Note: the PDK is modified. The flow below ran on ASAP7 with modified .lib files, in which the cells' delays, pin capacitances and power were randomly rescaled. The results are therefore not those of the original ASAP7. The other PDK files (.lef, .gds, wire RC) are unchanged.

**src/rtl/ann_pkg.sv**
```systemverilog
// Shared geometry defaults, FSM state encoding and helpers for the best-array sender.
package ann_pkg;
  localparam int unsigned DATA_WIDTH = 11;
  localparam int unsigned ROW_SIZE   = 26;
  localparam int unsigned COL_SIZE   = 19;
  localparam int unsigned BLOCKING   = 4;
  localparam int unsigned NUM_QUERYS = ROW_SIZE * COL_SIZE;
  localparam int unsigned ADDR_W     = 9;

  typedef enum logic [2:0] {
    IDLE,
    READ,
    CAPTURE,
    SEND,
    FINISH
  } state_t;

  function automatic int unsigned ceil_div(input int unsigned a, input int unsigned b);
    return (a + b - 1) / b;
  endfunction
endpackage

```
**src/rtl/best_arr_sender_if.sv**
```systemverilog
// Result-memory read port and output-FIFO write port of the best-array sender.
interface best_arr_sender_if
  import ann_pkg::*;
#(
  parameter int unsigned DATA_WIDTH = ann_pkg::DATA_WIDTH
);
  logic                      mem_ren;
  logic [ADDR_W-1:0]         mem_raddr;
  logic [DATA_WIDTH-1:0]     mem_ridx;
  logic [2*DATA_WIDTH-1:0]   mem_rdist;
  logic                      out_fifo_wenq;
  logic [DATA_WIDTH-1:0]     out_fifo_wdata;
  logic                      out_fifo_wfull_n;

  modport master (
    output mem_ren, mem_raddr, out_fifo_wenq, out_fifo_wdata,
    input  mem_ridx, mem_rdist, out_fifo_wfull_n
  );

  modport slave (
    input  mem_ren, mem_raddr, out_fifo_wenq, out_fifo_wdata,
    output mem_ridx, mem_rdist, out_fifo_wfull_n
  );
endinterface

```
**src/rtl/blk_addr_gen.sv**
```systemverilog
// Nested phase/px/x/y/xi traversal counters and the blocked query address they select.
module blk_addr_gen
  import ann_pkg::*;
#(
  parameter int unsigned ROW_SIZE = ann_pkg::ROW_SIZE,
  parameter int unsigned COL_SIZE = ann_pkg::COL_SIZE,
  parameter int unsigned BLOCKING = ann_pkg::BLOCKING
) (
  input  logic              clk,
  input  logic              rst,
  input  logic              i_inc,
  output logic              o_valid,
  output logic [ADDR_W-1:0] o_addr,
  output logic              o_last,
  output logic              o_phase
);
  localparam int unsigned HALF = ROW_SIZE / 2;
  localparam int unsigned XN   = ceil_div(HALF, BLOCKING);
  localparam int unsigned XW   = (XN > 1) ? $clog2(XN) : 1;
  localparam int unsigned YW   = (COL_SIZE > 1) ? $clog2(COL_SIZE) : 1;
  localparam int unsigned IW   = (BLOCKING > 1) ? $clog2(BLOCKING) : 1;

  logic          r_phase;
  logic          r_px;
  logic [XW-1:0] r_x;
  logic [YW-1:0] r_y;
  logic [IW-1:0] r_xi;

  logic [31:0]   w_col;
  logic          w_xi_end;
  logic          w_y_end;
  logic          w_x_end;

  assign w_col    = 32'(r_x) * BLOCKING + 32'(r_xi);
  // xi wraps early past the half-row edge, so padded columns of the last block are never visited
  assign w_xi_end = (32'(r_xi) == BLOCKING - 1) || (w_col + 1 >= HALF);
  assign w_y_end  = (32'(r_y) == COL_SIZE - 1);
  assign w_x_end  = (32'(r_x) == XN - 1);

  assign o_valid  = (w_col < HALF);
  assign o_addr   = ADDR_W'(32'(r_px) * HALF + 32'(r_y) * ROW_SIZE + w_col);
  assign o_last   = r_phase & r_px & w_x_end & w_y_end & w_xi_end;
  assign o_phase  = r_phase;

  always_ff @(posedge clk) begin
    if (rst) begin
      r_phase <= '0;
      r_px    <= '0;
      r_x     <= '0;
      r_y     <= '0;
      r_xi    <= '0;
    end else if (i_inc) begin
      if (!w_xi_end) begin
        r_xi <= r_xi + 1'b1;
      end else begin
        r_xi <= '0;
        if (!w_y_end) begin
          r_y <= r_y + 1'b1;
        end else begin
          r_y <= '0;
          if (!w_x_end) begin
            r_x <= r_x + 1'b1;
          end else begin
            r_x <= '0;
            if (!r_px) begin
              r_px <= 1'b1;
            end else begin
              r_px    <= 1'b0;
              r_phase <= ~r_phase;
            end
          end
        end
      end
    end
  end
endmodule

```
**src/rtl/best_arr_sender.sv**
```systemverilog
// Streams best indices, then best distances (two words each), from the result memory into the output FIFO.
module best_arr_sender
  import ann_pkg::*;
#(
  parameter int unsigned DATA_WIDTH = ann_pkg::DATA_WIDTH,
  parameter int unsigned ROW_SIZE   = ann_pkg::ROW_SIZE,
  parameter int unsigned COL_SIZE   = ann_pkg::COL_SIZE,
  parameter int unsigned BLOCKING   = ann_pkg::BLOCKING
) (
  input  logic              clk,
  input  logic              rst,
  input  logic              send_best_arr,
  output logic              busy,
  output logic              done,
  best_arr_sender_if.master bus
);
  state_t                  r_state;
  state_t                  w_next;
  logic                    r_half;
  logic [DATA_WIDTH-1:0]   r_idx;
  logic [2*DATA_WIDTH-1:0] r_dist;

  logic                    w_valid;
  logic                    w_last;
  logic                    w_phase;
  logic [ADDR_W-1:0]       w_addr;
  logic                    w_accept;
  logic                    w_entry_done;
  logic                    w_inc;

  assign w_accept     = (r_state == SEND) && bus.out_fifo_wfull_n;
  assign w_entry_done = w_accept && (!w_phase || r_half);
  assign w_inc        = ((r_state == READ) && !w_valid) || w_entry_done;

  blk_addr_gen #(
    .ROW_SIZE (ROW_SIZE),
    .COL_SIZE (COL_SIZE),
    .BLOCKING (BLOCKING)
  ) u_addr_gen (
    .clk     (clk),
    .rst     (rst),
    .i_inc   (w_inc),
    .o_valid (w_valid),
    .o_addr  (w_addr),
    .o_last  (w_last),
    .o_phase (w_phase)
  );

  always_ff @(posedge clk) begin
    if (rst) begin
      r_state <= IDLE;
      r_half  <= '0;
      r_idx   <= '0;
      r_dist  <= '0;
    end else begin
      r_state <= w_next;
      if (r_state == CAPTURE) begin
        r_idx  <= bus.mem_ridx;
        r_dist <= bus.mem_rdist;
      end
      if (w_accept && w_phase) begin
        r_half <= ~r_half;
      end
    end
  end

  always_comb begin
    w_next = r_state;
    case (r_state)
      IDLE:    if (send_best_arr) w_next = READ;
      READ:    if (w_valid) w_next = CAPTURE;
      CAPTURE: w_next = SEND;
      SEND:    if (w_entry_done) w_next = w_last ? FINISH : READ;
      FINISH:  w_next = IDLE;
      default: w_next = IDLE;
    endcase
  end

  always_comb begin
    bus.mem_ren        = 1'b0;
    bus.mem_raddr      = '0;
    bus.out_fifo_wenq  = 1'b0;
    bus.out_fifo_wdata = '0;
    busy               = (r_state != IDLE);
    done               = (r_state == FINISH);
    case (r_state)
      READ: begin
        if (w_valid) begin
          bus.mem_ren   = 1'b1;
          bus.mem_raddr = w_addr;
        end
      end
      SEND: begin
        if (bus.out_fifo_wfull_n) begin
          bus.out_fifo_wenq = 1'b1;
          if (!w_phase)
            bus.out_fifo_wdata = r_idx;
          else if (r_half)
            bus.out_fifo_wdata = r_dist[2*DATA_WIDTH-1:DATA_WIDTH];
          else
            bus.out_fifo_wdata = r_dist[DATA_WIDTH-1:0];
        end
      end
      default: ;
    endcase
  end
endmodule

```
**src/flat_wrapper.sv**
```systemverilog
// flat-port wrapper written by rule: the top's interface ports become plain ports
module best_arr_sender_flat import ann_pkg::*;
#(
  parameter int unsigned DATA_WIDTH = ann_pkg::DATA_WIDTH,
  parameter int unsigned ROW_SIZE   = ann_pkg::ROW_SIZE,
  parameter int unsigned COL_SIZE   = ann_pkg::COL_SIZE,
  parameter int unsigned BLOCKING   = ann_pkg::BLOCKING
)
  (clk, rst, send_best_arr, busy, done, bus_mem_ren, bus_mem_raddr, bus_out_fifo_wenq, bus_out_fifo_wdata, bus_mem_ridx, bus_mem_rdist, bus_out_fifo_wfull_n);
  best_arr_sender_if #(.DATA_WIDTH(DATA_WIDTH)) bus_i ();
  input  logic clk;
  input  logic rst;
  input  logic send_best_arr;
  output logic busy;
  output logic done;
  output wire logic [$bits(bus_i.mem_ren)-1:0] bus_mem_ren;
  output wire logic [$bits(bus_i.mem_raddr)-1:0] bus_mem_raddr;
  output wire logic [$bits(bus_i.out_fifo_wenq)-1:0] bus_out_fifo_wenq;
  output wire logic [$bits(bus_i.out_fifo_wdata)-1:0] bus_out_fifo_wdata;
  input wire logic [$bits(bus_i.mem_ridx)-1:0] bus_mem_ridx;
  input wire logic [$bits(bus_i.mem_rdist)-1:0] bus_mem_rdist;
  input wire logic [$bits(bus_i.out_fifo_wfull_n)-1:0] bus_out_fifo_wfull_n;
  assign bus_mem_ren = bus_i.mem_ren;
  assign bus_mem_raddr = bus_i.mem_raddr;
  assign bus_out_fifo_wenq = bus_i.out_fifo_wenq;
  assign bus_out_fifo_wdata = bus_i.out_fifo_wdata;
  assign bus_i.mem_ridx = bus_mem_ridx;
  assign bus_i.mem_rdist = bus_mem_rdist;
  assign bus_i.out_fifo_wfull_n = bus_out_fifo_wfull_n;
  best_arr_sender #(.DATA_WIDTH(DATA_WIDTH), .ROW_SIZE(ROW_SIZE), .COL_SIZE(COL_SIZE), .BLOCKING(BLOCKING)) u_core (.clk(clk), .rst(rst), .send_best_arr(send_best_arr), .busy(busy), .done(done), .bus(bus_i));
endmodule
```
**config.mk**
```make
export PLATFORM = asap7
export DESIGN_NAME = best_arr_sender_flat
export DESIGN_NICKNAME = d
export VERILOG_FILES = /design/src/rtl/ann_pkg.sv /design/src/rtl/best_arr_sender_if.sv /design/src/rtl/blk_addr_gen.sv /design/src/rtl/best_arr_sender.sv /design/src/flat_wrapper.sv
export SDC_FILE = /design/constraint.sdc
export NUM_CORES = 1
export LEC_CHECK = 0
export ABC_AREA = 1
export ABC_CLOCK_PERIOD_IN_PS = 650
export BUFFER_PORTS_ARGS = -buffer_cell BUFx2_ASAP7_75t_R
export CORE_ASPECT_RATIO = 0.7
export CORE_MARGIN = 2
export CORE_UTILIZATION = 57
export CORNER = TC
export CTS_CLUSTER_SIZE = 28
export DETAILED_ROUTE_END_ITERATION = 16
export PLACE_DENSITY_LB_ADDON = 0.2
export REMOVE_ABC_BUFFERS = 1
export SYNTH_ARGS = -nofsm -noshare
export SYNTH_HDL_FRONTEND = slang
export SYNTH_SLANG_ARGS = --single-unit
export TC_NLDM_LIB_FILES = /design/modified/asap7sc7p5t_AO_RVT_TT_nldm_211120.lib /design/modified/asap7sc7p5t_INVBUF_RVT_TT_nldm_220122.lib /design/modified/asap7sc7p5t_OA_RVT_TT_nldm_211120.lib /design/modified/asap7sc7p5t_SIMPLE_RVT_TT_nldm_211120.lib /design/modified/asap7sc7p5t_SEQ_RVT_TT_nldm_220123.lib
```
**constraint.sdc**
```tcl
# times in ps, capacitances in fF
create_clock -name clk -period 650 [get_ports clk]
set_clock_uncertainty 15 [all_clocks]
set_input_delay 195 -clock clk [delete_from_list [all_inputs] [get_ports clk]]
set_output_delay 195 -clock clk [all_outputs]
set_load 0.5 [all_outputs]
```
**asap7_excerpts/config.mk**
```make
# From asap7/config.mk (excerpt)
# A value set with ?= is a default, which the design's own settings replace.
export DONT_USE_CELLS          = *x1p*_ASAP7* *xp*_ASAP7*
export DONT_USE_CELLS          += SDF* ICG*
export PLACE_DENSITY ?= 0.60
export MIN_ROUTING_LAYER       ?= M2
export MIN_CLK_ROUTING_LAYER   ?= M4
export MAX_ROUTING_LAYER       ?= M7
```
**asap7_excerpts/tech.lef**
```lef
# From asap7/lef/asap7_tech_1x_201209.lef (excerpt)
LAYER M2
  TYPE ROUTING ;
  DIRECTION HORIZONTAL ;
  WIDTH 0.018 ;
  PITCH 0.045 0.036 ;
END M2
LAYER M3
  TYPE ROUTING ;
  DIRECTION VERTICAL ;
  PITCH 0.036 ;
  WIDTH 0.018 ;
END M3
LAYER M4
  TYPE ROUTING ;
  DIRECTION HORIZONTAL ;
  PITCH 0.048 ;
  WIDTH 0.024 ;
END M4
LAYER M5
  TYPE ROUTING ;
  DIRECTION VERTICAL ;
  PITCH 0.048 ;
  WIDTH 0.024 ;
END M5
LAYER M6
  TYPE ROUTING ;
  DIRECTION HORIZONTAL ;
  PITCH 0.064 ;
  WIDTH 0.032 ;
END M6
LAYER M7
  TYPE ROUTING ;
  DIRECTION VERTICAL ;
  PITCH 0.064 ;
  WIDTH 0.032 ;
  TYPE ROUTING ;
  DIRECTION VERTICAL ;
END M7
# From asap7/lef/asap7sc7p5t_28_R_1x_220121a.lef (excerpt)
SITE asap7sc7p5t
  CLASS CORE ;
  SIZE 0.054 BY 0.270 ;
END asap7sc7p5t
```
**asap7_excerpts/setRC.tcl**
```tcl
# From asap7/setRC.tcl (excerpt)
# kohm/um and fF/um, for estimates until the routed wires are extracted.
set_layer_rc -layer M2 -resistance 4.62311E-02 -capacitance 1.84542E-01
set_layer_rc -layer M3 -resistance 3.63251E-02 -capacitance 1.53955E-01
set_layer_rc -layer M4 -resistance 2.03083E-02 -capacitance 1.89434E-01
set_layer_rc -layer M5 -resistance 1.93005E-02 -capacitance 1.71593E-01
set_layer_rc -layer M6 -resistance 1.18619E-02 -capacitance 1.76146E-01
set_layer_rc -layer M7 -resistance 1.25311E-02 -capacitance 1.47030E-01
set_wire_rc -signal -resistance 3.23151E-02 -capacitance 1.73323E-01
set_wire_rc -clock -resistance 5.13971E-02 -capacitance 1.44549E-01
```
**asap7_excerpts/modified/cells.lib**
```liberty
/* Modified .lib (not the original ASAP7 values) */
/* An excerpt, not the whole library; the values are the modified ones that the flow read. Cells:
   for some kinds of gate, the type with the most instances after synthesis of the first run. Some
   cells of the worst setup path after synthesis of the first run are included. Some of that path's
   arcs have their delay table, with only the index points near the path's slews and loads. Where
   several tables fit an arc's edges, the slowest sets its delay; tables that set no delay on this
   path are left out. The other tables are samples, cut to their first index points. Units and
   nominal conditions, the same in each file, are given once. Everything else is left out. */
/* /design/modified/asap7sc7p5t_AO_RVT_TT_nldm_211120.lib (modified) */
library (asap7sc7p5t_AO_RVT_TT_nldm_211120) {
  delay_model : table_lookup;
  capacitive_load_unit (1,ff);
  leakage_power_unit : "1pW";
  time_unit : "1ps";
  voltage_unit : "1V";
  nom_voltage : 0.7;
  lu_table_template (delay_template_7x7_x1) {
    variable_1 : input_net_transition;
    variable_2 : total_output_net_capacitance;
  }
  power_lut_template (power_template_7x7_x1) {
    variable_1 : input_transition_time;
    variable_2 : total_output_net_capacitance;
  }
  cell (AOI211x1_ASAP7_75t_R) {
    area : 0.17496;
    pin (Y) {
      direction : output;
      function : "(!A1 * !B * !C) + (!A2 * !B * !C)";
      timing () {
        related_pin : "C";
        timing_sense : negative_unate;
        timing_type : combinational;
        when : "(!A1 * A2 * !B)";
        cell_rise (delay_template_7x7_x1) {
          index_1 ("20, 40, 80");
          index_2 ("2.88, 5.76, 11.52");
          values ( \
            "24.7003, 38.9733, 67.3255", \
            "30.0721, 44.3004, 72.4619", \
            "38.7014, 54.9816, 83.1818" \
          );
        }
      }
    }
    pin (A1) {
      direction : input;
      capacitance : 0.780284;
    }
    pin (A2) {
      direction : input;
      capacitance : 0.859805;
    }
    pin (B) {
      direction : input;
      capacitance : 0.836638;
    }
    pin (C) {
      direction : input;
      capacitance : 0.91598;
    }
  }
  cell (AOI21x1_ASAP7_75t_R) {
    area : 0.11664;
    leakage_power () {
      value : 114.263;
    }
    pin (Y) {
      direction : output;
      function : "(!A1 * !B) + (!A2 * !B)";
      internal_power () {
        related_pin : "B";
        when : "(!A1 * !A2)";
        rise_power (power_template_7x7_x1) {
          index_1 ("5, 10, 20");
          index_2 ("0.36, 0.72");
          values ( \
            "0.25873, 0.262756", \
            "0.25287, 0.257877", \
            "0.252603, 0.252541" \
          );
        }
      }
    }
    pin (A1) {
      direction : input;
      capacitance : 1.05689;
    }
    pin (A2) {
      direction : input;
      capacitance : 0.915125;
    }
    pin (B) {
      direction : input;
      capacitance : 1.07765;
    }
  }
}
/* /design/modified/asap7sc7p5t_INVBUF_RVT_TT_nldm_220122.lib (modified) */
library (asap7sc7p5t_INVBUF_RVT_TT_nldm_211120) {
  lu_table_template (delay_template_7x7_x1) {
    variable_1 : input_net_transition;
    variable_2 : total_output_net_capacitance;
  }
  cell (BUFx2_ASAP7_75t_R) {
    area : 0.0729;
    leakage_power () {
      value : 113.234;
    }
    pin (Y) {
      direction : output;
      function : "A";
      timing () {
        related_pin : "A";
        timing_sense : positive_unate;
        timing_type : combinational;
        cell_rise (delay_template_7x7_x1) {
          index_1 ("5, 10");
          index_2 ("1.44, 2.88");
          values ( \
            "13.1971, 15.7809", \
            "14.5824, 17.1119" \
          );
        }
      }
    }
    pin (A) {
      direction : input;
      capacitance : 0.539622;
    }
  }
  cell (INVx1_ASAP7_75t_R) {
    area : 0.04374;
    leakage_power () {
      value : 43.9966;
    }
    pin (Y) {
      direction : output;
      function : "!A";
      timing () {
        related_pin : "A";
        timing_sense : negative_unate;
        timing_type : combinational;
        cell_rise (delay_template_7x7_x1) {
          index_1 ("20, 40");
          index_2 ("1.44, 2.88");
          values ( \
            "14.0471, 19.4714", \
            "19.0427, 25.9772" \
          );
        }
      }
    }
    pin (A) {
      direction : input;
      capacitance : 0.495942;
    }
  }
}
/* /design/modified/asap7sc7p5t_OA_RVT_TT_nldm_211120.lib (modified) */
library (asap7sc7p5t_OA_RVT_TT_nldm_211120) {
  lu_table_template (delay_template_7x7_x1) {
    variable_1 : input_net_transition;
    variable_2 : total_output_net_capacitance;
  }
  power_lut_template (power_template_7x7_x1) {
    variable_1 : input_transition_time;
    variable_2 : total_output_net_capacitance;
  }
  cell (OA21x2_ASAP7_75t_R) {
    area : 0.10206;
    leakage_power () {
      value : 97.8021;
    }
    pin (Y) {
      direction : output;
      function : "(A1 * B) + (A2 * B)";
      timing () {
        related_pin : "A1";
        timing_sense : positive_unate;
        timing_type : combinational;
        cell_rise (delay_template_7x7_x1) {
          index_1 ("5, 10");
          index_2 ("1.44, 2.88");
          values ( \
            "17.6693, 20.7587", \
            "18.9433, 22.0306" \
          );
        }
      }
      internal_power () {
        related_pin : "B";
        when : "(!A1 * A2)";
        rise_power (power_template_7x7_x1) {
          index_1 ("5, 10");
          index_2 ("1.44, 2.88");
          values ( \
            "0.123575, 0.129547", \
            "0.120941, 0.126732" \
          );
        }
      }
    }
    pin (A1) {
      direction : input;
      capacitance : 0.63234;
    }
    pin (A2) {
      direction : input;
      capacitance : 0.666776;
    }
    pin (B) {
      direction : input;
      capacitance : 0.652826;
    }
  }
}
/* /design/modified/asap7sc7p5t_SIMPLE_RVT_TT_nldm_211120.lib (modified) */
library (asap7sc7p5t_SIMPLE_RVT_TT_nldm_211120) {
  lu_table_template (delay_template_7x7_x1) {
    variable_1 : input_net_transition;
    variable_2 : total_output_net_capacitance;
  }
  cell (AND2x2_ASAP7_75t_R) {
    area : 0.08748;
    pin (Y) {
      direction : output;
      function : "(A * B)";
      timing () {
        related_pin : "A";
        timing_sense : positive_unate;
        timing_type : combinational;
        cell_rise (delay_template_7x7_x1) {
          index_1 ("20, 40");
          index_2 ("1.44, 2.88, 5.76");
          values ( \
            "23.1758, 26.7769, 33.0713", \
            "27.0086, 30.6699, 37.0588" \
          );
        }
      }
    }
    pin (A) {
      direction : input;
      capacitance : 0.396327;
    }
    pin (B) {
      direction : input;
      capacitance : 0.431584;
    }
  }
  cell (AND3x1_ASAP7_75t_R) {
    area : 0.08748;
    leakage_power () {
      value : 40.304;
    }
    pin (Y) {
      direction : output;
      function : "(A * B * C)";
    }
    pin (A) {
      direction : input;
      capacitance : 0.483599;
    }
    pin (B) {
      direction : input;
      capacitance : 0.453472;
    }
    pin (C) {
      direction : input;
      capacitance : 0.452878;
    }
  }
  cell (FAx1_ASAP7_75t_R) {
    area : 0.20412;
    leakage_power () {
      value : 103.973;
    }
    pin (CON) {
      direction : output;
      function : "(!A * !B) + (!A * !CI) + (!B * !CI)";
    }
    pin (SN) {
      direction : output;
      function : "(A * B * !CI) + (A * !B * CI) + (!A * B * CI) + (!A * !B * !CI)";
      timing () {
        related_pin : "CI";
        timing_sense : non_unate;
        timing_type : combinational;
        cell_fall (delay_template_7x7_x1) {
          index_1 ("5, 10, 20, 40");
          index_2 ("1.44, 2.88");
          values ( \
            "56.5554, 86.8338", \
            "58.036, 88.4839", \
            "61.2616, 92.119", \
            "68.2704, 99.0884" \
          );
        }
      }
    }
    pin (A) {
      direction : input;
      capacitance : 1.93658;
    }
    pin (B) {
      direction : input;
      capacitance : 2.11651;
    }
    pin (CI) {
      direction : input;
      capacitance : 1.58413;
    }
  }
  cell (NAND2x1_ASAP7_75t_R) {
    area : 0.08748;
    leakage_power () {
      value : 47.4425;
    }
    pin (Y) {
      direction : output;
      function : "(!A) + (!B)";
      timing () {
        related_pin : "A";
        timing_sense : negative_unate;
        timing_type : combinational;
        cell_rise (delay_template_7x7_x1) {
          index_1 ("5, 10, 20");
          index_2 ("0.72, 1.44");
          values ( \
            "12.1412, 15.6093", \
            "14.1482, 17.7302", \
            "18.4283, 21.9428" \
          );
        }
      }
    }
    pin (A) {
      direction : input;
      capacitance : 0.742637;
    }
    pin (B) {
      direction : input;
      capacitance : 0.742748;
    }
  }
  cell (NOR2x1_ASAP7_75t_R) {
    area : 0.08748;
    leakage_power () {
      value : 37.7489;
    }
    pin (Y) {
      direction : output;
      function : "(!A * !B)";
    }
    pin (A) {
      direction : input;
      capacitance : 0.821115;
    }
    pin (B) {
      direction : input;
      capacitance : 0.834088;
    }
  }
  cell (NOR2x2_ASAP7_75t_R) {
    area : 0.1458;
    pin (Y) {
      direction : output;
      function : "(!A * !B)";
      timing () {
        related_pin : "B";
        timing_sense : negative_unate;
        timing_type : combinational;
        cell_fall (delay_template_7x7_x1) {
          index_1 ("5, 10, 20, 40");
          index_2 ("1.44, 2.88");
          values ( \
            "9.62472, 12.7212", \
            "11.6511, 14.7696", \
            "14.9908, 18.9802", \
            "19.581, 25.0717" \
          );
        }
      }
    }
    pin (A) {
      direction : input;
      capacitance : 1.58325;
    }
    pin (B) {
      direction : input;
      capacitance : 1.68168;
    }
  }
  cell (OR3x1_ASAP7_75t_R) {
    area : 0.08748;
    leakage_power () {
      value : 49.3933;
    }
    pin (Y) {
      direction : output;
      function : "(A) + (B) + (C)";
      timing () {
        related_pin : "A";
        timing_sense : positive_unate;
        timing_type : combinational;
        cell_rise (delay_template_7x7_x1) {
          index_1 ("5, 10");
          index_2 ("0.72, 1.44");
          values ( \
            "12.7725, 15.7104", \
            "14.3812, 17.3135" \
          );
        }
      }
    }
    pin (A) {
      direction : input;
      capacitance : 0.455462;
    }
    pin (B) {
      direction : input;
      capacitance : 0.425858;
    }
    pin (C) {
      direction : input;
      capacitance : 0.426078;
    }
  }
  cell (XOR2x2_ASAP7_75t_R) {
    area : 0.16038;
    leakage_power () {
      value : 165.114;
    }
    pin (Y) {
      direction : output;
      function : "(A * !B) + (!A * B)";
      timing () {
        related_pin : "B";
        timing_sense : negative_unate;
        timing_type : combinational;
        when : "A";
        cell_rise (delay_template_7x7_x1) {
          index_1 ("40, 80");
          index_2 ("1.44, 2.88, 5.76");
          values ( \
            "40.9988, 44.6233, 50.738", \
            "48.8815, 52.4422, 58.5523" \
          );
        }
      }
    }
    pin (A) {
      direction : input;
      capacitance : 0.782711;
    }
    pin (B) {
      direction : input;
      capacitance : 0.826226;
    }
  }
}
/* /design/modified/asap7sc7p5t_SEQ_RVT_TT_nldm_220123.lib (modified) */
library (asap7sc7p5t_SEQ_RVT_TT_nldm_220123) {
  lu_table_template (delay_template_7x7) {
    variable_1 : input_net_transition;
    variable_2 : total_output_net_capacitance;
  }
  power_lut_template (passive_power_template_7x1) {
    variable_1 : input_transition_time;
  }
  cell (DFFHQNx1_ASAP7_75t_R) {
    area : 0.2916;
    leakage_power () {
      value : 94.1922;
    }
    pin (QN) {
      direction : output;
      function : "IQN";
      timing () {
        related_pin : "CLK";
        timing_sense : non_unate;
        timing_type : rising_edge;
        cell_fall (delay_template_7x7) {
          index_1 ("5, 10");
          index_2 ("1.44, 2.88, 5.76");
          values ( \
            "51.6417, 60.1238, 72.7986", \
            "53.4138, 61.8968, 74.572" \
          );
        }
      }
    }
    pin (CLK) {
      direction : input;
      capacitance : 0.403526;
      internal_power () {
        when : "(!D * !QN)";
        fall_power (passive_power_template_7x1) {
          index_1 ("5, 10, 20");
          values ( \
            "0.372994, 0.370763, 0.366929" \
          );
        }
      }
    }
    pin (D) {
      direction : input;
      capacitance : 0.474999;
    }
    ff (IQN,IQNN) {
      clocked_on : "CLK";
      next_state : "!D";
    }
  }
}
```
The following results are with the modified .lib, not the original.
Word-level counts from Yosys, hierarchy flattened

Cells that the tools add are included.

Register bits after elaboration: 48
Input bits: 37
Output and inout bits: 24
Word-level logic and storage cells: 71

$add $sub $neg: 7
Multipliers: 2
Order comparisons: 2
Equal/unequal tests: 10
Multiplexer cells: 19
Bitwise operators: 6
Reductions and logical operators: 16

Operators with widths:

| operator                                                                     | count |
|---|---|
| 11-bit two-way mux                                                           | 4 |
| 9-bit two-way mux                                                            | 2 |
| 3-bit two-way mux                                                            | 4 |
| 3-bit one-hot mux with 4 select lines                                        | 1 |
| 5-bit by 9-bit adder with 9-bit output                                       | 1 |
| 9-bit by 5-bit adder with 9-bit output                                       | 1 |
| 5-bit by 4-bit multiplier with 8-bit output, second input constant           | 1 |
| 5-bit by 1-bit adder with 6-bit output, second input constant                | 1 |
| 3-bit by 2-bit == test with 1-bit output, second input constant              | 2 |
| 6-bit by 4-bit >= comparator with 1-bit output, second input constant        | 1 |
| 3-bit AND reduction                                                          | 2 |
| 4-bit by 2-bit adder with 5-bit output                                       | 1 |
| 5-bit by 1-bit adder with 5-bit output, second input constant                | 1 |
| 5-bit == test, second input constant                                         | 1 |
| 5-bit by 4-bit less-than comparator with 1-bit output, second input constant | 1 |
| 1-bit by 4-bit multiplier with 5-bit output, second input constant           | 1 |
| 1-bit two-way mux                                                            | 5 |
| 5-bit two-way mux                                                            | 1 |
| 5-bit AND reduction                                                          | 1 |
| 2-bit by 1-bit adder with 2-bit output, second input constant                | 2 |
| 1-bit bitwise AND                                                            | 4 |
| 2-bit == test, second input constant                                         | 2 |
| 1-bit logical AND                                                            | 4 |
| 2-bit two-way mux                                                            | 2 |
| other kinds (11)                                                             | 16 |

Logic depth before layout (Yosys ltp)

Gate-level depths: netlist of the first run.

Depth after elaboration: 8
Depth in mapped cells: 11
Mapped depth without buffers: 11

Cells and area by module

Synthesis of the first run repeated with hierarchy kept, for this count alone.

Cell total of the unflattened synthesis: 360
Area, all modules: 44.979 um^2

By module, submodules not included:

| module          | times used | cells each | area each (um^2) | seq. area each (um^2) |
|---|---|---|---|---|
| best_arr_sender | 1          | 232        | 29.247           | 10.789 |
| blk_addr_gen    | 1          | 128        | 15.732           | 3.208 |

Worst setup path after synthesis of the first run

OpenSTA, ideal clock, no wires.

Kind: reg2out
Start: register u_core.u_addr_gen.r_y[1]
End: output bus_mem_raddr[8]
Arrival: 323.1 ps
Data required time: 440.0 ps
Setup slack: 116.9 ps
Stages on the path, launching flop included: 9
Buffers on the path: 0
Cell sequence: DFFHQNx1 XOR2x2 FAx1 INVx1 AND2x2 FAx1 AOI211x1 AO31x2 NOR2x2

Cells in the longest elaborated chain, start to end: 5

RTL lines:

| element                                     | RTL line              | source |
|---|---|---|
| start, declared                             | blk_addr_gen.sv:26    | `logic [YW-1:0] r_y;` |
| start signal, assigned                      | blk_addr_gen.sv:58    | `r_y <= r_y + 1'b1;` |
| 5-bit by 4-bit multiplier with 8-bit output | blk_addr_gen.sv:41    | `assign o_addr = ADDR_W'(32'(r_px) * HALF + 32'(r_y) * ROW_SIZE + w_col);` |
| 5-bit by 9-bit adder with 9-bit output      | blk_addr_gen.sv:41    |  |
| 9-bit by 5-bit adder with 9-bit output      | blk_addr_gen.sv:41    |  |
| 9-bit two-way mux                           | best_arr_sender.sv:88 | `if (w_valid) begin` |
| 9-bit two-way mux                           | best_arr_sender.sv:86 | `case (r_state)` |
| end, declared                               | flat_wrapper.sv:17    | `output wire logic [$bits(bus_i.mem_raddr)-1:0] bus_mem_raddr;` |

Every way passes these cells.

Worst setup path after layout of the first run

Start: register u_core.u_addr_gen.r_y[0]
End: output bus_mem_raddr[7]

Same word-level chain as after synthesis.

The excerpt's cells in the synthesized netlist of the first run

Instances and area:

| library cell                  | count | total area (um^2) |
|---|---|---|
| OA21x2                        | 54    | 5.511 |
| DFFHQNx1                      | 48    | 13.997 |
| INVx1                         | 43    | 1.881 |
| AOI21x1                       | 38    | 4.432 |
| NAND2x1                       | 35    | 3.062 |
| BUFx2                         | 17    | 1.239 |
| AND3x1                        | 15    | 1.312 |
| NOR2x1                        | 12    | 1.050 |
| AND2x2                        | 8     | 0.700 |
| XOR2x2                        | 7     | 1.123 |
| OR3x1                         | 7     | 0.612 |
| FAx1                          | 4     | 0.816 |
| NOR2x2                        | 4     | 0.583 |
| AOI211x1                      | 1     | 0.175 |
| types not in the excerpt (17) | 60    | 6.605 |
| all cells                     | 353   | 43.098 |

Slew, load and delay along the worst setup path after synthesis of the first run

OpenSTA, ideal clock, no wires.

Kind: reg2out
Launch clock arrival: 0.0 ps

Arc by arc:

| library cell | arc       | edge in and out | input slew (ps) | fanout | load capacitance (fF) | cell delay (ps) | arrival at the output (ps) |
|---|---|---|---|---|---|---|---|
| DFFHQNx1     | CLK to QN | rise to fall    | 0.0             | 6      | 4.96                  | 67.5            | 67.5 |
| XOR2x2       | B to Y    | fall to rise    | 49.0            | 2      | 2.61                  | 45.7            | 113.2 |
| FAx1         | B to CON  | rise to fall    | 17.3            | 2      | 1.21                  | 25.2            | 138.4 |
| INVx1        | A to Y    | fall to rise    | 37.2            | 2      | 1.82                  | 20.1            | 158.5 |
| AND2x2       | A to Y    | rise to rise    | 23.4            | 1      | 1.58                  | 24.2            | 182.7 |
| FAx1         | CI to SN  | rise to fall    | 12.6            | 2      | 1.46                  | 59.2            | 241.9 |
| AOI211x1     | C to Y    | fall to rise    | 43.4            | 5      | 5.02                  | 41.5            | 283.4 |
| AO31x2       | A1 to Y   | rise to rise    | 64.4            | 1      | 1.68                  | 29.3            | 312.8 |
| NOR2x2       | B to Y    | rise to fall    | 12.7            | 1      | 0.50                  | 10.4            | 323.1 |

Arrival: 323.1 ps
Data required time: 440.0 ps
Setup slack: 116.9 ps

The following results are with the modified .lib, not the original.
==> reports/metrics.cfg, run 1 <==
[final_layout]
antenna_cells=0
finalNonFillerCells=454
syn2layout_area_growth_pct=11.7
drive_gt1_share_pct=42.0
nets=443

[route]
drcViolationCount=0
wirelength_um=828
first_pass_iters=3
drt-initial-drc-count=60
antenna_left=0
wl_per_cell_um=1.82
num_vias=3094
viasPerCell=6.81

[run_status]
outcome=completed

[timing]
worst_pin_slew_ps=230
slew_violations=0
fin_crit_ps=625
max-slew-margin-rel_pct=28.1
fmax_ghz=1.60
setup_tns_ps=0
rsz0062_at_grt=false
fin_crit_sh_pct=96.1
finalSetupViolations=0
hold_viol=0

[setup_path]
worstSetupEndpointType=output port
start_kind=register
crit_type=register to output port
worstPathArrival_ps=415
cp_max_fo=9
required_ps=440

[power]
p_int_uw=89.8
p_per_area_nw_per_um2=2830
power_frac_comb_pct=23.9
p_leak_uw=0.0296
swShare_pct=34.1
vdd_ir_drop_max_v=0.00123
p_seq_share_pct=50.7
power_switching_uw=46.5
clock_power_share_pct=25.5

[floorplan]
initial_utilization_pct=59.5
core-area_um2=72.4
die_x_um=14.4
rows=26
fp.dieH_um=11.3
dieArea_um2=162
io_pins=61

[clock_tree]
cts.clk_slew.worst_paths_ps=29
clock_latency_ps=41
cts_sinks=48
cts-buffers-inserted=5
cts_root_buffer=BUFx2
cts_tree=done
h-tree-depth=2
clock_path_buffers=2
ctsHoldBuffers=0

[yosys]
syn_inst=353
syn_area_per_cell_um2=0.122
synth_cell_types=31
synth.ff_latch_count=48
yosys_warnings=1
ys_seq_area_share_pct=32.5
syn_area_um2=43.1

[grt]
grt.overflow.total=0
grt_max_degree=57
grt_use_total_pct=6.15
grt_pass1_vias=2736
grt_pass1_wl_mm=1.31

[hold_path]
hold_class=register to register

[placed_design]
gp_congestion=0.537
dp.cells=446
io_buffers=60
place_hpwl_um=638

[flow_run]
cap_violations=0

kinds of logic after synthesis:
group,Yosys count,share of synthesized area (%)
fa+ha+maj,4,1.89
buf+inv,65,8.36
simple gates,88,18.8
flops,48,32.5
compound gates,136,33.9
xor+xnor,12,4.53
power by group through the flow:
stage / Combinational [uW] / Clock (uW) / Sequential [uW]
after floorplan: 24.7 / 0 / 71.2
after global placement: 32.1 / 0 / 71.6
after detailed placement: 32.4 / 0 / 71.7
after CTS: 32.5 / 35.3 / 69.2
after global routing: 34.3 / 37.7 / 69.6
final: 32.5 / 34.7 / 69.1
cell usage after synthesis:
cell	n	area, um^2
BUFx2	17	1.24
INVx1	43	1.88
AND3x1	15	1.31
INVx2	2	0.117
OA21x2	54	5.51
OAI21x1	3	0.350
XOR2x1	1	0.175
AND2x4	1	0.146
XOR2x2	7	1.12
OA211x2	12	1.40
INVx3	1	0.0729
AND2x2	8	0.700
AOI211x1	1	0.175
FAx1	4	0.816
AND3x2	1	0.102
BUFx6f	2	0.292
NAND2x2	1	0.146
OR2x2	2	0.175
AO21x2	1	0.102
OR3x1	7	0.612
NOR2x1	12	1.05
NAND2x1	35	3.06
AND5x1	1	0.117
AOI21x1	38	4.43
NOR2x2	4	0.583
AO21x1	25	2.19
XNOR2x1	1	0.175
XNOR2x2	3	0.481
AND4x1	1	0.102
DFFHQNx1	48	14.0
AO31x2	2	0.467
worst max-delay path, cell delays in order, from the launching register on:
cell      delay (ps)
DFFHQNx2          86
XOR2x2            40
FAx1              32
INVx1             21
AND2x2            28
FAx1              62
AOI211x1          41
BUFx3             23
AOI21x1            7
OA21x2            16
BUFx2             14
layer usage:
| layer | vias to the layer above | routed length (um) | global-route usage [%] |
|---|---|---|---|
| M1 | 1259 | - | - |
| M2 | 1608 | 352 | 14.8 |
| M3 | 180 | 343 | 10.5 |
| M4 | 47 | 94 | 2.93 |
| M5 | 0 | 37 | 1.89 |
| M6 | 0 | 0 | 0 |
| M7 | - | 0 | 0 |
sequential cells by signal, indices dropped and copies added (netlist names):
register                   cells
u_core.u_addr_gen.r_px         1
u_core.r_idx                  11
u_core.u_addr_gen.r_x          2
u_core.r_state                 3
u_core.u_addr_gen.r_y          5
u_core.r_half                  1
u_core.r_dist                 22
u_core.u_addr_gen.o_phase      1
u_core.u_addr_gen.r_xi         2
layout make-up:
type	instances	area, um^2
timing repair buffer	61	4.46
inverter	46	2.08
fill	409	24.3
clock buffer	6	0.510
multi-input combinational	240	25.5
clock inverter	1	0.0437
tap	52	1.52
sequential	48	14.0
cell usage in the layout (no fill, tap or decap), drive strengths merged:
cell and instances:
OA21 54, DFFHQN 48, OAI21 3, NOR2 16, XNOR2 4, AND3 16
OA211 12, AND2 9, NAND2 36, XOR2 8, AOI211 1, OR3 7
BUF 67, AOI21 38, AO31 2, AND5 1, INV 47, AO21 26
OR2 2, FA 4, AND4 1
stage by stage:
| step | setup WS (ps) | hold WS (ps) | cell area (um^2) | total power, uW | utilization [%] |
|---|---|---|---|---|---|
| finish | 25.3 | 48.3 | 48.1 | 136 | 66.5 |
| CTS | 3.42 | 48.7 | 48.0 | 137 | 66.3 |
| global route | 3.64 | 50.0 | 48.1 | 142 | 66.5 |
| detailed placement | 56.4 | 49.8 | 47.5 | 104 | 65.6 |
| floorplan | 104 | 46.0 | 41.6 | 95.9 | - |
| global placement | 69.6 | 48.9 | 47.5 | 104 | 65.6 |
repair_timing:
item,in CTS,in global routing
endpoints found under the setup margin,0,3
setup buffers,0,1
gates resized for setup,0,2
final timing paths:
check             slack, ps                       end  cells after the start                       from
setup / recovery         25          bus_mem_raddr[7]                     10   u_core.u_addr_gen.r_y[0]
hold / removal           48          u_core.r_dist[1]                      2           u_core.r_dist[1]
setup reg to reg        277  u_core.u_addr_gen.r_x[0]                      8  u_core.u_addr_gen.o_phase
hold reg to reg          48          u_core.r_dist[1]                      2           u_core.r_dist[1]
Power figures use the tool's default switching activity.
==> inputs of run 2 (changes only) <==
--- a/config.mk
+++ b/config.mk
@@ -5,9 +5,9 @@
 export SDC_FILE = /design/constraint.sdc
 export NUM_CORES = 1
 export LEC_CHECK = 0
-export ABC_AREA = 1
 export ABC_CLOCK_PERIOD_IN_PS = 650
 export BUFFER_PORTS_ARGS = -buffer_cell BUFx2_ASAP7_75t_R
+export CAP_MARGIN = 20
 export CORE_ASPECT_RATIO = 0.7
 export CORE_MARGIN = 2
 export CORE_UTILIZATION = 57
==> constraint.sdc (replaced) <==
# times in ps, capacitances in fF
create_clock -name clk -period 650 [get_ports clk]
set_clock_uncertainty 15 [all_clocks]
set_input_delay 65 -clock clk [delete_from_list [all_inputs] [get_ports clk]]
set_output_delay 65 -clock clk [all_outputs]
set_load 0.5 [all_outputs]
The following results are with the modified .lib, not the original.
==> reports/metrics.cfg, run 2 <==
[clock_tree]
ctsHoldBuffers=0  ; unchanged
cts.clk_slew.worst_paths_ps=30  ; about the same
cts_sinks=48  ; unchanged
clock_path_buffers=2  ; unchanged
h-tree-depth=2  ; unchanged
cts_root_buffer=BUFx2
cts-buffers-inserted=5  ; unchanged
cts-resized-gates=0  ; unchanged
clock_latency_ps=42  ; about the same
cts_tree=done
post-cts-setup-buffers=0  ; unchanged

[placed_design]
gp_congestion=0.561  ; +4.4%
place_hpwl_um=619  ; -2.9%
dp.cells=444  ; -0.45%
io_buffers=60  ; unchanged

[route]
wirelength_um=827  ; -0.12%
drcViolationCount=0  ; unchanged
num_vias=3148  ; +1.7%
viasPerCell=6.96  ; +2.2%
drt-initial-drc-count=103  ; +72%
wl_per_cell_um=1.83  ; +0.32%
first_pass_iters=4  ; +1
antenna_left=0  ; unchanged

[run_status]
outcome=completed

[timing]
setup_tns_ps=0  ; unchanged
fin_crit_ps=596  ; -28.7 ps
hold_viol=0  ; unchanged
slew_violations=0  ; unchanged
max-slew-margin-rel_pct=23.7  ; -4.4 points
fmax_ghz=1.68  ; +4.8%
hold-worst-slack_ps=15.5  ; -32.8 ps
fin_crit_sh_pct=91.7  ; -4.4 points
finalSetupViolations=0  ; unchanged
rsz0062_at_grt=false
worst_pin_slew_ps=244  ; +14.1 ps

[final_layout]
n_fill_cell=422  ; +3.2%
syn2layout_area_growth_pct=10.7
top_regs=u_core.r_dist x22, u_core.r_idx x11, u_core.u_addr_gen.r_y x5
final_common_cell=BUFx2
nets=440  ; -0.68%
antenna_cells=0  ; unchanged
largest_reg_flops=22  ; unchanged
multiInputGateArea_um2=25.3  ; -0.91%
drive_gt1_share_pct=42.5  ; +0.46 points
seqCellArea_um2=14.0  ; -0.21%
top_register=u_core.r_dist
layout_common_cells=65 x BUFx2, 53 x NAND2x1, 48 x OA211x2, 48 x DFFHQNx1, 45 x INVx1
finalNonFillerCells=452  ; -0.44%

[yosys]
syn_inst=356  ; +0.85%
netlist_top_cells_area=DFFHQNx1 32%, OA211x2 13%, NAND2x1 11%
synth_largest_area_cell=DFFHQNx1
syn_area_per_cell_um2=0.121  ; -0.51%
ys_seq_area_share_pct=32.4  ; -0.11 points
synth_top_cells_by_count=53 x NAND2x1, 48 x DFFHQNx1, 48 x OA211x2, 44 x INVx1, 21 x BUFx2
synthArstFlopShare_pct=0  ; unchanged
syn_area_um2=43.2  ; +0.34%
synth.most_common_cell=NAND2x1
synth_cell_types=32  ; +3.2%
synth_ff_type=DFFHQNx1
yosys_warnings=1  ; unchanged
synth_top_area_share_pct=32.4  ; -0.11 points
synth.ff_latch_count=48  ; unchanged

[floorplan]
rows=26  ; unchanged
dieArea_um2=163  ; +0.22%
core-area_um2=72.4  ; unchanged
fp.dieH_um=11.3  ; +0.11%
initial_utilization_pct=59.7  ; +0.20 points
io_pins=61  ; unchanged
die_x_um=14.4  ; +0.12%

[grt]
grt.overflow.total=0  ; unchanged
grt_pass1_vias=2736  ; unchanged
grt_max_degree=67  ; +18%
grt_use_total_pct=5.97  ; -0.18 points
grt_pass1_wl_mm=1.30  ; -0.69%

[setup_path]
required_ps=570  ; +130 ps
cp_max_fo=15  ; +6
crit_type=register to output port
worstPathArrival_ps=516  ; +101 ps
worstSetupEndpointType=output port
start_kind=register

[flow_run]
cap_violations=0  ; unchanged

[power]
p_leak_uw=0.0265  ; -10%
p_per_area_nw_per_um2=2800  ; -1.3%
vdd_ir_drop_max_v=0.00131  ; +6.2%

[hold_path]
hold_class=input port to register

run 2: changes by cell type in the layout (fill, tap and decap cells not counted), moves of 3 or more:
cell / previous run / this run
NAND2x1: 35 / 53
OA21x2: 54 / 8
XNOR2x2: 3 / 10
AOI21x1: 38 / 2
OR3x1: 7 / 10
NOR2x2: 4 / 0
XOR2x2: 7 / 4
AND2x2: 8 / 20
OA211x2: 12 / 48
OR2x2: 2 / 5
AND4x1: 1 / 4
OR4x1: 0 / 9
AO21x1: 25 / 18
run 2: final timing paths:
check / startpoint / endpoint / slack, ps / cells past startpoint
max: u_core.u_addr_gen.r_y[0] / bus_mem_raddr[8] / 54 / 10
min reg2reg: u_core.r_state[2] / u_core.r_state[1] / 62 / 1
min: rst / u_core.u_addr_gen.r_xi[1] / 15 / 2
max reg2reg: u_core.u_addr_gen.o_phase / u_core.u_addr_gen.r_y[1] / 296 / 6
run 2: routing by layer:
| layer | track usage, % | wire length (um) | vias up |
|---|---|---|---|
| M1 | - | - | 1276 |
| M2 | 14.4 | 341 | 1645 |
| M3 | 10.2 | 352 | 181 |
| M4 | 2.14 | 78 | 46 |
| M5 | 2.50 | 55 | 0 |
| M6 | 0 | 0 | 0 |
| M7 | 0 | 0 | - |
run 2: power by group:
part	switching (uW)	internal (uW)	total (uW)
Sequential	4.87	63.8	68.6
Combinational	15.6	13.7	29.3
Clock	24.9	11.1	35.9
run 2: worst max-delay path, stage by stage (launching register included):
cell	delay [ps]
DFFHQNx1	106
NOR2x1	50
FAx1	45
INVx1	17
OA211x2	33
OR2x2	25
FAx1	74
OR4x1	58
OR3x1	34
AND3x2	18
BUFx2	14
run 2: cell type report:
type / count / area share (%)
Multi-Input combinational cell: 238 / 52.8
Clock inverter: 2 / 0.244
Clock buffer: 6 / 1.07
Inverter: 45 / 4.14
Timing Repair Buffer: 61 / 9.32
Sequential cell: 48 / 29.3
Tap cell: 52 / 3.17
run 2: logic make-up (layout without fill, tap and decap cells):
family | count (synthesis) | in the layout | synth area share [%]
simple gates | 129 | 129 | 26.7
fa+ha+maj | 5 | 5 | 2.19
buf+inv | 70 | 114 | 9.20
compound gates | 88 | 88 | 23.5
flops | 48 | 48 | 32.4
xor+xnor | 16 | 16 | 6.00
run 2: through the flow:
step           power (uW)  area, um^2  util, %  worst slack (ps)
3_3_place_gp         99.8        47.2     65.2               122
4_1_cts               135        47.9     66.1              51.7
6_report              134        47.9     66.1              54.0
2_1_floorplan        93.5        41.2        -               156
5_1_grt               139        47.9     66.1              32.4
3_5_place_dp          100        47.2     65.2               104
==> inputs of run 3 (changes only) <==
==> constraint.sdc (replaced) <==
# times in ps, capacitances in fF
create_clock -name clk -period 650 [get_ports clk]
set_clock_uncertainty 15 [all_clocks]
set_input_delay 130 -clock clk [delete_from_list [all_inputs] [get_ports clk]]
set_output_delay 130 -clock clk [all_outputs]
set_load 1 [all_outputs]
The following results are with the modified .lib, not the original.
==> reports/metrics.cfg, run 3 (same netlist as run 2, synthesis figures left out) <==
[power]
p_per_area_nw_per_um2=3070  ; +9.9%
vdd_ir_drop_max_v=0.00239  ; +83%
clock_power_share_pct=34.2  ; +7.4 points
swShare_pct=31.4  ; -2.5 points
p_seq_share_pct=45.9  ; -5.4 points
power_frac_comb_pct=20.0  ; -1.9 points
power_switching_uw=46.9  ; +3.5%
p_int_uw=102  ; +16%
p_leak_uw=0.0278  ; +4.9%

[clock_tree]
clock_latency_ps=42  ; about the same
post-cts-setup-buffers=0  ; unchanged
cts_root_buffer=BUFx2
clock_path_buffers=2  ; unchanged
cts_tree=done
cts_sinks=48  ; unchanged
cts-resized-gates=0  ; unchanged
ctsHoldBuffers=0  ; unchanged
cts-buffers-inserted=5  ; unchanged
cts.clk_slew.worst_paths_ps=30  ; about the same
h-tree-depth=2  ; unchanged

[flow_run]
cap_violations=0  ; unchanged

[final_layout]
seqCellArea_um2=14.0  ; unchanged
top_regs=u_core.r_dist x22, u_core.r_idx x11, u_core.u_addr_gen.r_y x5
largest_reg_flops=22  ; unchanged
nets=444  ; +0.91%
syn2layout_area_growth_pct=12.4
n_fill_cell=447  ; +5.9%
top_register=u_core.r_dist
layout_common_cells=65 x BUFx2, 53 x NAND2x1, 48 x OA211x2, 48 x DFFHQNx1, 44 x INVx1
drive_gt1_share_pct=43.3  ; +0.82 points
final_common_cell=BUFx2
antenna_cells=0  ; unchanged
multiInputGateArea_um2=25.3  ; unchanged

[setup_path]
cp_max_fo=10  ; -5
crit_type=register to output port
required_ps=505  ; -65 ps
start_kind=register
worstSetupEndpointType=output port
r2r_cells=6  ; unchanged
worstPathArrival_ps=480  ; -36 ps

[timing]
hold-worst-slack_ps=61.7  ; +46.2 ps
fin_crit_sh_pct=96.2  ; +4.5 points
fmax_ghz=1.60  ; -4.6%
finalSetupViolations=0  ; unchanged
max-slew-margin-rel_pct=19.3  ; -4.4 points
hold_viol=0  ; unchanged
rsz0062_at_grt=false
slew_violations=0  ; unchanged
fin_crit_ps=625  ; +29.0 ps
worst_pin_slew_ps=258  ; +14.0 ps
setup_tns_ps=0  ; unchanged

[route]
num_vias=3175  ; +0.86%
viasPerCell=6.96  ; about the same
drt-initial-drc-count=128  ; +24%
first_pass_iters=3  ; -1
drcViolationCount=0  ; unchanged
wl_per_cell_um=1.84  ; +0.80%
wirelength_um=841  ; +1.7%
antenna_left=0  ; unchanged

[floorplan]
initial_utilization_pct=59.7  ; unchanged
fp.dieH_um=11.3  ; unchanged
rows=26  ; unchanged
io_pins=61  ; unchanged
die_x_um=14.4  ; unchanged
dieArea_um2=163  ; unchanged
core-area_um2=72.4  ; unchanged

[hold_path]
hold_class=register to register
min_path_cells=1  ; -1

[run_status]
outcome=completed

[placed_design]
gp_congestion=0.555  ; -1.1%
place_hpwl_um=635  ; +2.5%
io_buffers=60  ; unchanged

[grt]
grt_max_degree=67  ; unchanged
grt_use_total_pct=6.26  ; +0.29 points
grt_pass1_wl_mm=1.36  ; +4.1%
grt_pass1_vias=2921  ; +6.8%
grt.overflow.total=0  ; unchanged

==> run 3: power groups by stage <==
stage | registers [uW] | clock network [uW] | logic (uW)
after floorplan | 70.4 | 0 | 23.2
after global placement | 70.9 | 0 | 29.0
after detailed placement | 71.0 | 0 | 29.6
after CTS | 68.6 | 51.3 | 29.8
after global routing | 69.0 | 53.6 | 32.0
final | 68.6 | 51.0 | 29.8
==> run 3: per-layer routing <==
| metal | routed length (um) | GRT usage [%] |
|---|---|---|
| M2 | 338 | 14.4 |
| M5 | 58 | 2.94 |
| M7 | 0 | 0 |
| M3 | 367 | 11.0 |
| M6 | 0 | 0 |
| M4 | 75 | 2.33 |
==> run 3: area by class of cell <==
| type | count | share of cell area [%] |
|---|---|---|
| timing repair buffer | 65 | 9.90 |
| sequential | 48 | 28.8 |
| clock buffer | 7 | 2.01 |
| clock inverter | 1 | 0.150 |
| multi-input combinational | 238 | 52.0 |
| tap | 52 | 3.12 |
| inverter | 45 | 4.08 |
==> run 3: per-stage QoR <==
stage	power (uW)	util, %	setup slack (ps)	area, um^2	std cells
6_report	149	67.2	25.0	48.6	456
5_1_grt	155	67.2	5.49	48.6	456
4_1_cts	150	67.2	26.1	48.6	456
3_5_place_dp	101	65.7	76.8	47.6	448
3_3_place_gp	99.9	65.7	87.5	47.6	448
2_1_floorplan	93.7	-	89.8	41.2	331
==> run 3: critical path, stage by stage, from the launching register on <==
cell and delay, ps:
DFFHQNx1 88, XOR2x2 42, FAx1 36, INVx1 16, OA211x2 33, OR2x2 25
FAx1 77, OR4x1 56, OR3x1 33, AND3x2 17, BUFx2 15
==> run 3: final timing paths <==
kind                                                 end                 startpoint  slack, ps
worst max-delay path                    bus_mem_raddr[8]   u_core.u_addr_gen.r_y[1]         25
worst min register to register         u_core.r_state[1]          u_core.r_state[2]         62
worst max register to register  u_core.u_addr_gen.r_y[0]  u_core.u_addr_gen.o_phase        299
worst min-delay path                   u_core.r_state[1]          u_core.r_state[2]         62
